==> config.mk <==
export PLATFORM = asap7
export DESIGN_NAME = fifo_word_packer_lib
export DESIGN_NICKNAME = d
export VERILOG_FILES = /design/src/rtl/fifo_word_packer_lib.sv
export SDC_FILE = /design/constraint.sdc
export NUM_CORES = 1
export LEC_CHECK = 0
export BUFFER_PORTS_ARGS = -buffer_cell BUFx2_ASAP7_75t_R
export CAP_MARGIN = 20
export CORE_AREA = 1.5 1.5 14.1 14.3
export CORNER = BC
export CTS_BUF_LIST = BUFx4_ASAP7_75t_R BUFx8_ASAP7_75t_R
export DETAILED_ROUTE_END_ITERATION = 8
export DIE_AREA = 0 0 15.6 15.8
export PLACE_DENSITY = 0.91
export SLEW_MARGIN = 20
export SYNTH_ARGS = -nofsm -noshare
export SYNTH_HDL_FRONTEND = slang
export SYNTH_SLANG_ARGS = --single-unit
==> constraint.sdc <==
# times in ps, capacitances in fF
create_clock -name clk -period 180 [get_ports clk]
set_input_delay 27 -clock clk [delete_from_list [all_inputs] [get_ports clk]]
set_output_delay 27 -clock clk [all_outputs]
set_load 2 [all_outputs]
==> src/rtl/fifo_word_packer_lib.sv <==
// fifo_word_packer_lib
// Pops DATA_SIZE-bit words from an upstream one-in/one-out FIFO through its
// valid/pick-ready handshake. It packs PACK_NUM consecutive words into one
// wide beat and presents that beat on a registered valid/ready output.
// A flush closes a partially filled beat. out_mask marks which slots of the
// beat are populated, and unpopulated slots are always zero.
//
// Ports:
//   clk       clock; all state updates on the rising edge
//   rst       synchronous, active-high reset
//   in_vld    FIFO has a word
//   in_data   FIFO head word
//   pick_rdy  pop request to the FIFO (word consumed when in_vld & pick_rdy)
//   flush     close the current partial beat
//   out_vld   wide beat valid
//   out_data  packed beat; word k at [k*DATA_SIZE +: DATA_SIZE]
//   out_mask  bit k set = slot k populated
//   out_rdy   downstream accepts the beat when out_vld & out_rdy
//   busy      a beat is partially filled or is being presented
module fifo_word_packer_lib #(
  parameter int unsigned DATA_SIZE      = 32,
  parameter int unsigned PACK_NUM       = 4,
  parameter int unsigned PACK_NUM_WIDTH = $clog2(PACK_NUM)
) (
  input  logic                          clk,
  input  logic                          rst,
  input  logic                          in_vld,
  input  logic [DATA_SIZE-1:0]          in_data,
  output logic                          pick_rdy,
  input  logic                          flush,
  output logic                          out_vld,
  output logic [PACK_NUM*DATA_SIZE-1:0] out_data,
  output logic [PACK_NUM-1:0]           out_mask,
  input  logic                          out_rdy,
  output logic                          busy
);

  typedef enum logic {FILL, HOLD} state_e;

  state_e                        state_q, state_d;
  logic [PACK_NUM_WIDTH-1:0]     cnt_q, cnt_d;
  logic [PACK_NUM*DATA_SIZE-1:0] data_q, data_d;
  logic [PACK_NUM-1:0]           mask_q, mask_d;

  logic acc;
  logic fire;

  assign acc  = in_vld & pick_rdy;
  assign fire = out_vld & out_rdy;

  // State register
  always_ff @(posedge clk) begin
    if (rst) begin
      state_q <= FILL;
      cnt_q   <= '0;
      data_q  <= '0;
      mask_q  <= '0;
    end else begin
      state_q <= state_d;
      cnt_q   <= cnt_d;
      data_q  <= data_d;
      mask_q  <= mask_d;
    end
  end

  // Next-state logic
  always_comb begin
    state_d = state_q;
    cnt_d   = cnt_q;
    data_d  = data_q;
    mask_d  = mask_q;
    unique case (state_q)
      FILL: begin
        if (acc) begin
          for (int unsigned k = 0; k < PACK_NUM; k++) begin
            if (cnt_q == PACK_NUM_WIDTH'(k)) begin
              data_d[k*DATA_SIZE +: DATA_SIZE] = in_data;
              mask_d[k]                        = 1'b1;
            end
          end
          if (cnt_q == PACK_NUM_WIDTH'(PACK_NUM - 1)) begin
            state_d = HOLD;
            cnt_d   = '0;
          end else begin
            cnt_d = cnt_q + PACK_NUM_WIDTH'(1);
          end
        end
        // A word accepted in the same cycle as flush is already in data_d.
        if (flush && ((cnt_q != '0) || acc)) begin
          state_d = HOLD;
          cnt_d   = '0;
        end
      end
      HOLD: begin
        // pick_rdy in HOLD requires out_rdy, so acc here always implies fire.
        if (fire) begin
          state_d = FILL;
          data_d  = '0;
          mask_d  = '0;
          cnt_d   = '0;
          if (acc) begin
            data_d[DATA_SIZE-1:0] = in_data;
            mask_d[0]             = 1'b1;
            cnt_d                 = PACK_NUM_WIDTH'(1);
          end
        end
      end
      default: state_d = FILL;
    endcase
  end

  // Output logic
  always_comb begin
    pick_rdy = ~rst & ((state_q == FILL) | ((state_q == HOLD) & out_rdy));
    out_vld  = (state_q == HOLD);
    out_data = data_q;
    out_mask = mask_q;
    busy     = (cnt_q != '0) | (state_q == HOLD);
  end

endmodule

Word level (Yosys, flattened, before mapping). Cells that the tools add are included.

Register bits: 135. Input port bits: 37. Output and inout port bits: 135. Word-level logic and storage cells: 64.

$add $sub $neg: 1. Eq/ne operators: 10. Multiplexer cells: 27. Bitwise operators: 7. Reductions and logical operators: 9.

Operators with widths (number): $mux W128 (2); $pmux W128 S2 (1); $mux W32 (5); $reduce_and A3 Y1 (4); $mux W1 (10); $ne A2 B2 Y1 const B (5); $mux W2 (4); $mux W4 (2); $pmux W4 S2 (1); $eq A2 B2 Y1 const B (2); $pmux W2 S2 (1); $and A1 B1 Y1 (3); $ne A3 B3 Y1 const B (1); $add A2 B1 Y2 const B (1); $eq A2 B1 Y1 const B (1); $logic_not A2 Y1 (1); $ne A2 B1 Y1 const B (1); $not A1 Y1 (2); $or A1 B1 Y1 (2); $pmux W1 S2 (1); $reduce_and A2 Y1 (1); $reduce_bool A2 Y1 (1); $logic_and A1 B1 Y1 (1); $logic_or A1 B1 Y1 (1).

Depth between registers and ports, before layout. Gate-level depths: netlist (run 1).

Word-level depth: 8. Gate-level depth with buffers: 7. Gate-level depth less buffers: 4.

Least setup slack after synthesis (run 1). No wires, ideal clock.

Path kind: register to register. Start: register state_q, in the netlist out_vld. End: register data_q[71], in the netlist out_data[71]. Library setup time: 15.3 ps. Data arrival time: 158.4 ps. Slack: 6.3 ps. Stages on the path, launching flop included: 6. Clock period less this slack: 173.7 ps. Cells stage by stage: DFFHQNx1 -> BUFx2 -> AND5x1 -> BUFx2 -> BUFx2 -> AO22x1.

Longest elaborated chain between the ends: 6.

RTL lines: from (decl) (RTL line 40) `state_e state_q, state_d;`; from (signal assigned) (RTL line 59) `state_q <= state_d;`; $and A1 B1 Y1 or $not A1 Y1 (tied branches); $or A1 B1 Y1 (RTL line 114) `pick_rdy = ~rst & ((state_q == FILL) | ((state_q == HOLD) & out_rdy));`; $and A1 B1 Y1 (RTL line 114); $and A1 B1 Y1 (RTL line 48) `assign acc = in_vld & pick_rdy;`; $ne A2 B2 Y1 (no line); $reduce_and A3 Y1 (no line); to (signal assigned) (RTL line 61) `data_q <= data_d;`; to (decl) (RTL line 42) `logic [PACK_NUM*DATA_SIZE-1:0] data_q, data_d;`.

Several ways; a longest one is shown, not always the timed one. A chain may end at the register's enable or synchronous reset.

Final worst setup path (run 1).
Start: register state_q, in the netlist out_vld. End: output port pick_rdy.

Longest elaborated chain between the ends: 3.

RTL lines: $and A1 B1 Y1 or $not A1 Y1 (tied branches); $or A1 B1 Y1 (*) (RTL line 114); $and A1 B1 Y1 (*) (RTL line 114); to (decl) (RTL line 29) `output logic pick_rdy,`.

Mark *: on every way between the ends. The rest lies on a longest branch, timed or not.

==> impl_metrics.tcl, run 1 <==
set metrics [dict create \
    status "finished with violations" \
    violations "setup timing" \
    synthXorXnorAreaFrac_pct 0 \
    yosysSeqAreaShare_pct 51.5 \
    fin_ws_ps -12.2 \
    grt_max_degree 33 \
    powerDensity_nw_per_um2 24600 \
    start_util_pct 48.9 \
    finalMaxSlewViolations 0 \
    drt_pre_antenna_iters 5 \
    min_period_ps 192 \
    synth-compound-area-share_pct 23.5 \
    core.rowCount 46 \
    syn_nets 607 \
    totalWireLength_mm 2.04 \
    rsz0062_at_grt "true" \
    globalplace.congestion 0.573 \
    cts_sinks 135 \
    die_y_um 15.8 \
    clk_latency_ps 59 \
    worst-setup-path-type "flip-flop to primary output" \
    grt_pass1_wl_mm 3.03 \
    grt.total_usage_pct 9.76 \
    synth_comb_area_leader "compound AO/OA/AOI/OAI gates" \
    routed-via-count 6393 \
    hold_violations 0 \
    dieArea_um2 246 \
    fillers 706 \
    core_area_um2 156 \
    hp-class "input port to flip-flop" \
    max_freq_mhz 5200 \
    place_area_um2 91.4 \
    max_cap_violations 0 \
    slew_headroom_pct 67.8 \
    whs_path_depth 4 \
    cts_tree "done" \
    ant_nets 0 \
    pre_cts_slack_ps 0.558 \
    diodes 0 \
    vdd_drop_max_mv 7.40 \
    drtIter0Drc 136 \
    cpMaxStageDelayCell "DFFHQNx2" \
    mostFrequentLayoutCell "BUFx2" \
    vias_per_cell 6.72 \
    synth-adder-area-share_pct 0 \
    critPathCaptureType "primary output" \
    synth_cells 570 \
    drive_above_1_share_pct 41.8 \
    grt_pass1_vias 5854 \
    crit_top_cell "BUFx6f" \
    synthSimpleGateAreaFrac_pct 12.6 \
    final_cell_mix "BUFx2 (252), INVx1 (138), DFFHQNx1 (133), AO22x1 (59), NAND2x1 (40)" \
    path_clk_slew_ps 13 \
    cts.htree.levels 4 \
    cp.arrival_ps 165 \
    wl_per_cell_um 2.15 \
    grt-ovfl-total 0 \
    whs_ps 3.71 \
    start_kind "flip-flop" \
    leakagePower_nw 67.0 \
    setup_violations 45 \
    synthToLayoutAreaGrowth_pct 37.4 \
    nNetsFinal 883 \
    worstPathRequired_ps 153 \
    ys_types 26 \
    avgSynthCellArea_um2 0.134 \
    period_share_pct 107 \
    drc 0 \
    cts_buffers 17 \
    final_util_pct 67.2 \
    die_w_um 15.6 \
    port_buffers 171 \
    syn_area_um2 76.4 \
    ys_ff_latch 135 \
    cp_slowest_stage_delay_ps 47 \
    worstRegToRegCells 7 \
    finalClockSkew_ps 4.38 \
    yosysWarnings 1 \
    pin_count 172 \
    cts_max_path_buffers 2 \
    path_cells "BUFx6f > OR2x6 > AND2x4 > BUFx6f" \
    fin_area_um2 105 \
    path_max_fanout 2 \
    root_buffer "BUFx4" \
    setup_tns_ps -168 \
    tightest_slew_ps 103 \
    hpwlAfterDp_mm 1.36 \
]
[area by class of cell]
class	count	area (um^2)	area share, %
multi-input cells	255	28.4	27.0
clock inverters	11	0.904	0.861
well taps	92	2.68	2.56
flip-flops and latches	135	39.4	37.5
clock buffers	21	3.46	3.29
inverters	140	6.20	5.90
repair buffers	297	24.0	22.8
[registers in the layout, indices dropped and copies added (netlist names)]
| signal | flops |
|---|---|
| cnt_q | 2 |
| out_data | 128 |
| out_mask | 4 |
| out_vld | 1 |
[through the flow]
step,cells,total power [mW]
after global placement,819,1.55
after global routing,951,2.64
after CTS,941,2.57
final,951,2.59
after floorplan,570,1.44
after detailed placement,819,1.55
[critical path: cells and delay by family (launching register included)]
| kind | cells | cell delay [ps] |
|---|---|---|
| flops | 1 | 47 |
| simple gates | 2 | 31 |
| buf+inv | 2 | 28 |
[metal layers]
layer / global-route usage [%] / vias to the layer above / wire length, um
M7: 0 / - / 0
M6: 0 / 0 / 0
M5: 3.35 / 0 / 110
M4: 4.42 / 121 / 255
M3: 19.6 / 516 / 965
M2: 20.3 / 3321 / 711
M1: - / 2435 / -
[path summary, 6_finish.rpt]
kind	startpoint	end	slack, ps
setup reg to reg	out_vld	out_data[67]	-11
hold reg to reg	out_data[78]	out_data[78]	43
setup / recovery	out_vld	pick_rdy	-12
hold / removal	out_rdy	out_mask[3]	4
[what timing repair did]
action | in CTS | in global routing
pin swaps | 28 | 19
setup endpoints to repair | 16 | 80
gates cloned | 3 | 4
hold endpoints to repair | 117 | 5
hold buffers | 81 | 3
setup buffers | 6 | 3
resized for setup | 25 | 20
[cell families after synthesis]
| kind of cell | after synthesis |
|---|---|
| DFF | 135 |
| AOI/OAI and AO/OA | 146 |
| and+or+nand+nor | 108 |
| buffers and inverters | 181 |
[where the power goes]
group / internal, mW / switching, mW
Sequential: 1.20 / 0.0166
Clock: 0.526 / 0.459
Combinational: 0.184 / 0.205
Total: 1.91 / 0.680
[synthesized netlist by cell type]
cell type,count,area share [%]
AND2x2,9,1.0
AND3x1,2,0.23
AND4x1,5,0.67
AND5x1,2,0.31
AO21x1,4,0.46
AO221x1,6,1.1
AO22x1,59,10
AO22x2,1,0.19
AO32x1,29,4.4
AOI21x1,38,5.8
BUFx2,33,3.2
BUFx3,4,0.46
BUFx4f,1,0.15
BUFx6f,3,0.57
DFFHQNx1,135,52
INVx1,139,8.0
INVx2,1,0.076
NAND2x1,41,4.7
NOR2x1,8,0.92
OA211x2,2,0.31
OA21x2,6,0.80
OAI22x1,1,0.19
OR2x2,2,0.23
OR3x1,37,4.2
OR4x2,1,0.15
OR5x1,1,0.15
No activity file was read; power rests on OpenSTA's default activity.
==> inputs of run 2 (changes only) <==
--- a/config.mk
+++ b/config.mk
@@ -7,12 +7,13 @@
 export LEC_CHECK = 0
 export BUFFER_PORTS_ARGS = -buffer_cell BUFx2_ASAP7_75t_R
 export CAP_MARGIN = 20
-export CORE_AREA = 1.5 1.5 14.1 14.3
+export CORE_AREA = 1.5 1.5 18.2 18.4
 export CORNER = BC
 export CTS_BUF_LIST = BUFx4_ASAP7_75t_R BUFx8_ASAP7_75t_R
 export DETAILED_ROUTE_END_ITERATION = 8
-export DIE_AREA = 0 0 15.6 15.8
-export PLACE_DENSITY = 0.91
+export DIE_AREA = 0 0 19.7 19.9
+export PLACE_DENSITY = 0.63
+export REMOVE_ABC_BUFFERS = 1
 export SLEW_MARGIN = 20
 export SYNTH_ARGS = -nofsm -noshare
 export SYNTH_HDL_FRONTEND = slang
==> run 2 against run 1 <==
Compared with the run above:
- the run still ends with setup timing unresolved
- setup slack worse by 0.62 ps
- final cell count grew 2.6%
- global-route usage shrank 3.0 points
- flip-flop and latch count did not move
- sequential power hardly changed
- combinational power is 4% higher
- critical path depth did not move
- worst hold slack worse by 1.7 ps
- routed wire length increased by 11%
- power rose by 0.38%
- register-to-register slack better by 5 ps
- core utilization shrank 29 points
- largest cell class unchanged
==> impl_metrics.tcl, run 2 (same netlist as run 1, synthesis figures left out) <==
set metrics [dict create \
    cp_slowest_stage_delay_ps 47 \
    final_cell_mix "BUFx2 (241), INVx1 (138), DFFHQNx1 (134), AO22x1 (47), NAND2x1 (40)" \
    ant_nets 0 \
    finalMaxSlewViolations 0 \
    fillers 1397 \
    violations "setup timing" \
    drt_pre_antenna_iters 4 \
    rsz0062_at_grt "true" \
    cp.arrival_ps 166 \
    die_w_um 19.7 \
    hold_violations 0 \
    cpMaxStageDelayCell "DFFHQNx2" \
    r2r-start "out_vld" \
    grt_max_degree 44 \
    grt_pass1_vias 5739 \
    start_util_pct 27.3 \
    globalplace.congestion 0.523 \
    hp-class "input port to flip-flop" \
    busiest_layer "M2" \
    path_clk_slew_ps 13 \
    pin_count 172 \
    grt-ovfl-total 0 \
    synthToLayoutAreaGrowth_pct 38.1 \
    finalPower_mw 2.60 \
    whs_path_depth 3 \
    powerDensity_nw_per_um2 24600 \
    tightest_slew_ps 90.7 \
    drc 0 \
    dieArea_um2 392 \
    nNetsFinal 876 \
    use_m2_pct 14.8 \
    fin_ws_ps -12.8 \
    path_cells "BUFx6f > OR2x6 > AND2x4 > BUFx6f" \
    wl_per_cell_um 2.32 \
    whs_endpoint "out_data[110]" \
    grt_pass1_wl_mm 3.23 \
    timing.rr.end "out_data[52]" \
    status "finished with violations" \
    totalWireLength_mm 2.26 \
    crit_top_cell "BUFx6f" \
    use_m3_pct 13.1 \
    worstPathRequired_ps 153 \
    critPathCaptureType "primary output" \
    pre_cts_slack_ps -0.0712 \
    vdd_drop_max_mv 10.3 \
    p_int_mw 1.90 \
    final_util_pct 37.8 \
    pwr-share-comb_pct 15.6 \
    final_cell_count_no_fill 976 \
    post-place-cells 852 \
    use_m4_pct 2.74 \
    fin_area_um2 105 \
    grt.total_usage_pct 6.71 \
    die_y_um 19.9 \
    cts.htree.levels 4 \
    worstRegToRegCells 6 \
    largest_reg_flops 128 \
    path_max_fanout 2 \
    clk_latency_ps 59 \
    switching_power_mw 0.694 \
    start_kind "flip-flop" \
    period_share_pct 107 \
    drive_above_1_share_pct 42.5 \
    max_cap_violations 0 \
    cts_tree "done" \
    p_clk_share_pct 37.8 \
    slew_headroom_pct 71.7 \
    pwr-share-seq_pct 46.6 \
    mostFrequentLayoutCell "BUFx2" \
    core.rowCount 62 \
    port_buffers 171 \
    routed-via-count 6278 \
    vias_per_cell 6.43 \
    hpwlAfterDp_mm 1.53 \
    finalClockSkew_ps 4.91 \
    leakagePower_nw 67.1 \
    cts_sinks 135 \
    min_from "in_data[14]" \
    cts_buffers 17 \
    diodes 0 \
    worst-setup-path-type "flip-flop to primary output" \
    place_area_um2 92.6 \
    max_freq_mhz 5190 \
    root_buffer "BUFx4" \
    core_area_um2 279 \
    setup_violations 77 \
    r2r_setup_slack_ps -6 \
    cts_max_path_buffers 2 \
    power.share.switching_pct 26.7 \
    drtIter0Drc 58 \
    min_period_ps 193 \
]
## run 2: cell types whose count changed in the layout (fill, tap and decap cells not counted), moves of 2 or more
cell and change:
BUFx2 -11, INVx2 +2, AO22x1 -12, BUFx6f +5, AO22x2 +12
## run 2: worst max-delay path: cells and delay by family (launching register included)
kind	cells	cell delay, ps
buffers and inverters	2	28
AND/OR/NAND/NOR	2	31
flip-flops	1	47
## run 2: power groups by stage
stage	Clock, mW	Sequential, mW	Combinational (mW)
after CTS	0.995	1.21	0.387
after global routing	1.03	1.21	0.424
after detailed placement	0	1.25	0.314
final	0.981	1.21	0.404
after global placement	0	1.25	0.313
after floorplan	0	1.26	0.156
## run 2: area by class of cell
class / count / area, um^2 / share of cell area [%]
multi-input cells: 254 / 28.2 / 26.8
clock buffers: 20 / 3.35 / 3.18
flip-flops and latches: 135 / 39.4 / 37.3
clock inverters: 12 / 0.933 / 0.885
well taps: 124 / 3.62 / 3.43
repair buffers: 291 / 23.8 / 22.5
inverters: 140 / 6.21 / 5.89
## run 2: routing by layer
metal  vias up  wire (um)
M1        2417          -
M2        3368        916
M4         105        215
M6           0          0
M3         388       1030
M7           -          0
M5           0        102
## run 2: how the worst max path moves through the flow
stage	to	cells past startpoint	startpoint
final	pick_rdy	4	out_vld
after detailed placement	cnt_q[0]	5	out_vld
after global placement	out_data[30]	5	out_vld
after CTS	pick_rdy	4	out_vld
after global routing	pick_rdy	4	out_vld
after floorplan	out_mask[1]	2	out_vld
## run 2: timing repair
| action | CTS | global route |
|---|---|---|
| cloned | 3 | 6 |
| endpoints found under the setup margin | 29 | 104 |
| pin swaps | 43 | 16 |
| hold buffers | 72 | 1 |
| hold endpoints to repair | 129 | 2 |
| resized for setup | 34 | 27 |
| setup buffers | 9 | 1 |
## run 2: per-stage QoR
| step | hold WS (ps) | TNS (ps) |
|---|---|---|
| detailed placement | 43.1 | -0.0712 |
| CTS | 0.322 | -138 |
| global route | 0.249 | -818 |
| finish | 2.03 | -215 |
| floorplan | 21.7 | -13606 |
| global placement | 43.0 | 0 |
==> inputs of run 3 (changes only) <==
--- a/config.mk
+++ b/config.mk
@@ -5,7 +5,7 @@
 export SDC_FILE = /design/constraint.sdc
 export NUM_CORES = 1
 export LEC_CHECK = 0
-export BUFFER_PORTS_ARGS = -buffer_cell BUFx2_ASAP7_75t_R
+export BUFFER_PORTS_ARGS = -buffer_cell BUFx4_ASAP7_75t_R
 export CAP_MARGIN = 20
 export CORE_AREA = 1.5 1.5 18.2 18.4
 export CORNER = BC
==> run 3 against run 2 <==
Compared with the run above:
- the run still ends with setup timing unresolved
- setup slack lost 2.2 ps
- first-iteration DRC count grew 120%
- power shrank 1.2%
- clock skew grew 2.8 ps
- largest power group unchanged
==> impl_metrics.tcl, run 3 (same netlist as run 1, synthesis figures left out) <==
set metrics [dict create \
    status "finished with violations" \
    violations "setup timing" \
    cts_sinks 135 \
    grt_pass1_wl_mm 3.12 \
    setup_violations 5 \
    powerDensity_nw_per_um2 23800 \
    vdd_drop_max_mv 7.37 \
    routed-via-count 6069 \
    cts_tree "done" \
    mostFrequentLayoutCell "BUFx4" \
    core.rowCount 62 \
    wl_m4_um 184 \
    finalPower_mw 2.57 \
    root_buffer "BUFx4" \
    cts_buffers 17 \
    finalMaxSlewViolations 0 \
    worstPathRequired_ps 153 \
    slew_headroom_pct 71.2 \
    place_area_um2 97.9 \
    nNetsFinal 856 \
    hold_violations 0 \
    globalplace.congestion 0.527 \
    cts.htree.levels 4 \
    grt_max_degree 23 \
    dieArea_um2 392 \
    clk_latency_ps 61 \
    drt_pre_antenna_iters 4 \
    pin_count 172 \
    diodes 0 \
    grt.total_usage_pct 6.45 \
    leakagePower_nw 70.2 \
    path_max_fanout 4 \
    m3_wirelength_um 938 \
    synthToLayoutAreaGrowth_pct 40.9 \
    grt_pass1_vias 5425 \
    largest_reg_flops 128 \
    cp.arrival_ps 168 \
    ant_nets 0 \
    start_kind "flip-flop" \
    worstRegToRegCells 6 \
    finalClockSkew_ps 7.73 \
    drtIter0Drc 129 \
    worst-setup-path-type "flip-flop to primary output" \
    final_cell_mix "BUFx4 (172), INVx1 (138), DFFHQNx1 (134), AO22x1 (59), BUFx2 (59)" \
    die_y_um 19.9 \
    totalWireLength_mm 2.13 \
    core_area_um2 279 \
    start_util_pct 27.3 \
    m2Wirelength_um 905 \
    period_share_pct 108 \
    tightest_slew_ps 92.0 \
    port_buffers 171 \
    grt-ovfl-total 0 \
    final_util_pct 38.5 \
    min_period_ps 195 \
    drc 0 \
    drive_above_1_share_pct 39.4 \
    whs_path_depth 3 \
    hp-class "input port to flip-flop" \
    pre_cts_slack_ps 8.91 \
    fin_ws_ps -15.0 \
    vias_per_cell 6.36 \
    wl_per_cell_um 2.23 \
    max_cap_violations 0 \
    fin_area_um2 108 \
    rsz0062_at_grt "true" \
    die_w_um 19.7 \
    cts_max_path_buffers 2 \
    max_freq_mhz 5130 \
    hpwlAfterDp_mm 1.55 \
    critPathCaptureType "primary output" \
    path_clk_slew_ps 13 \
]
==> run 3: cell count changes in the layout (fill, tap and decap cells not counted), sizes merged <==
cell  change
BUF      -19
INV       -3
==> run 3: worst max-delay path, stage by stage (launching register included) <==
cell and delay, ps:
DFFHQNx2 45, BUFx6f 17, OR2x6 18, AND2x4 13, BUFx6f 12
==> run 3: report_power, final <==
group | switching (mW) | total, mW | internal, mW
clock | 0.445 | 0.949 | 0.503
sequential | 0.0140 | 1.21 | 1.20
combinational | 0.201 | 0.407 | 0.206
total | 0.660 | 2.57 | 1.90
==> run 3: final cells by class <==
cell class / count / area (um^2)
repair buffers: 271 / 26.4
inverters: 140 / 6.21
clock inverters: 9 / 0.656
fillers: 1324 / 172
well taps: 124 / 3.62
multi-input cells: 254 / 28.0
clock buffers: 21 / 3.38
flip-flops and latches: 135 / 39.4
==> run 3: layer usage <==
layer  share of wire [%]  global-route usage [%]
M3                    44                    11.9
M4                   8.7                    2.49
M7                     0                       0
M2                    43                    15.2
M5                   4.6                    2.06
M6                     0                       0
==> run 3: through the flow <==
step	TNS, ps	cells	hold WS (ps)
final	-32.9	954	2.80
after global routing	-93.9	954	0.0812
after CTS	-40.9	932	0.0465
after detailed placement	0	857	43.0
after global placement	0	857	43.0
after floorplan	-13606	529	21.7
==> run 3: path summary, 6_finish.rpt <==
check / to / from / slack (ps)
max: pick_rdy / out_vld / -15
min: out_data[76] / in_data[12] / 3
max reg2reg: out_data[95] / out_vld / -1
min reg2reg: out_data[7] / out_data[7] / 44
==> run 3: timing repair <==
action	in CTS	in global routing
gates resized for setup	12	10
setup buffers	8	2
pin swaps	2	3
hold buffers	38	20
cloned	0	1
endpoints found under the hold margin	115	52
setup endpoints to repair	3	61
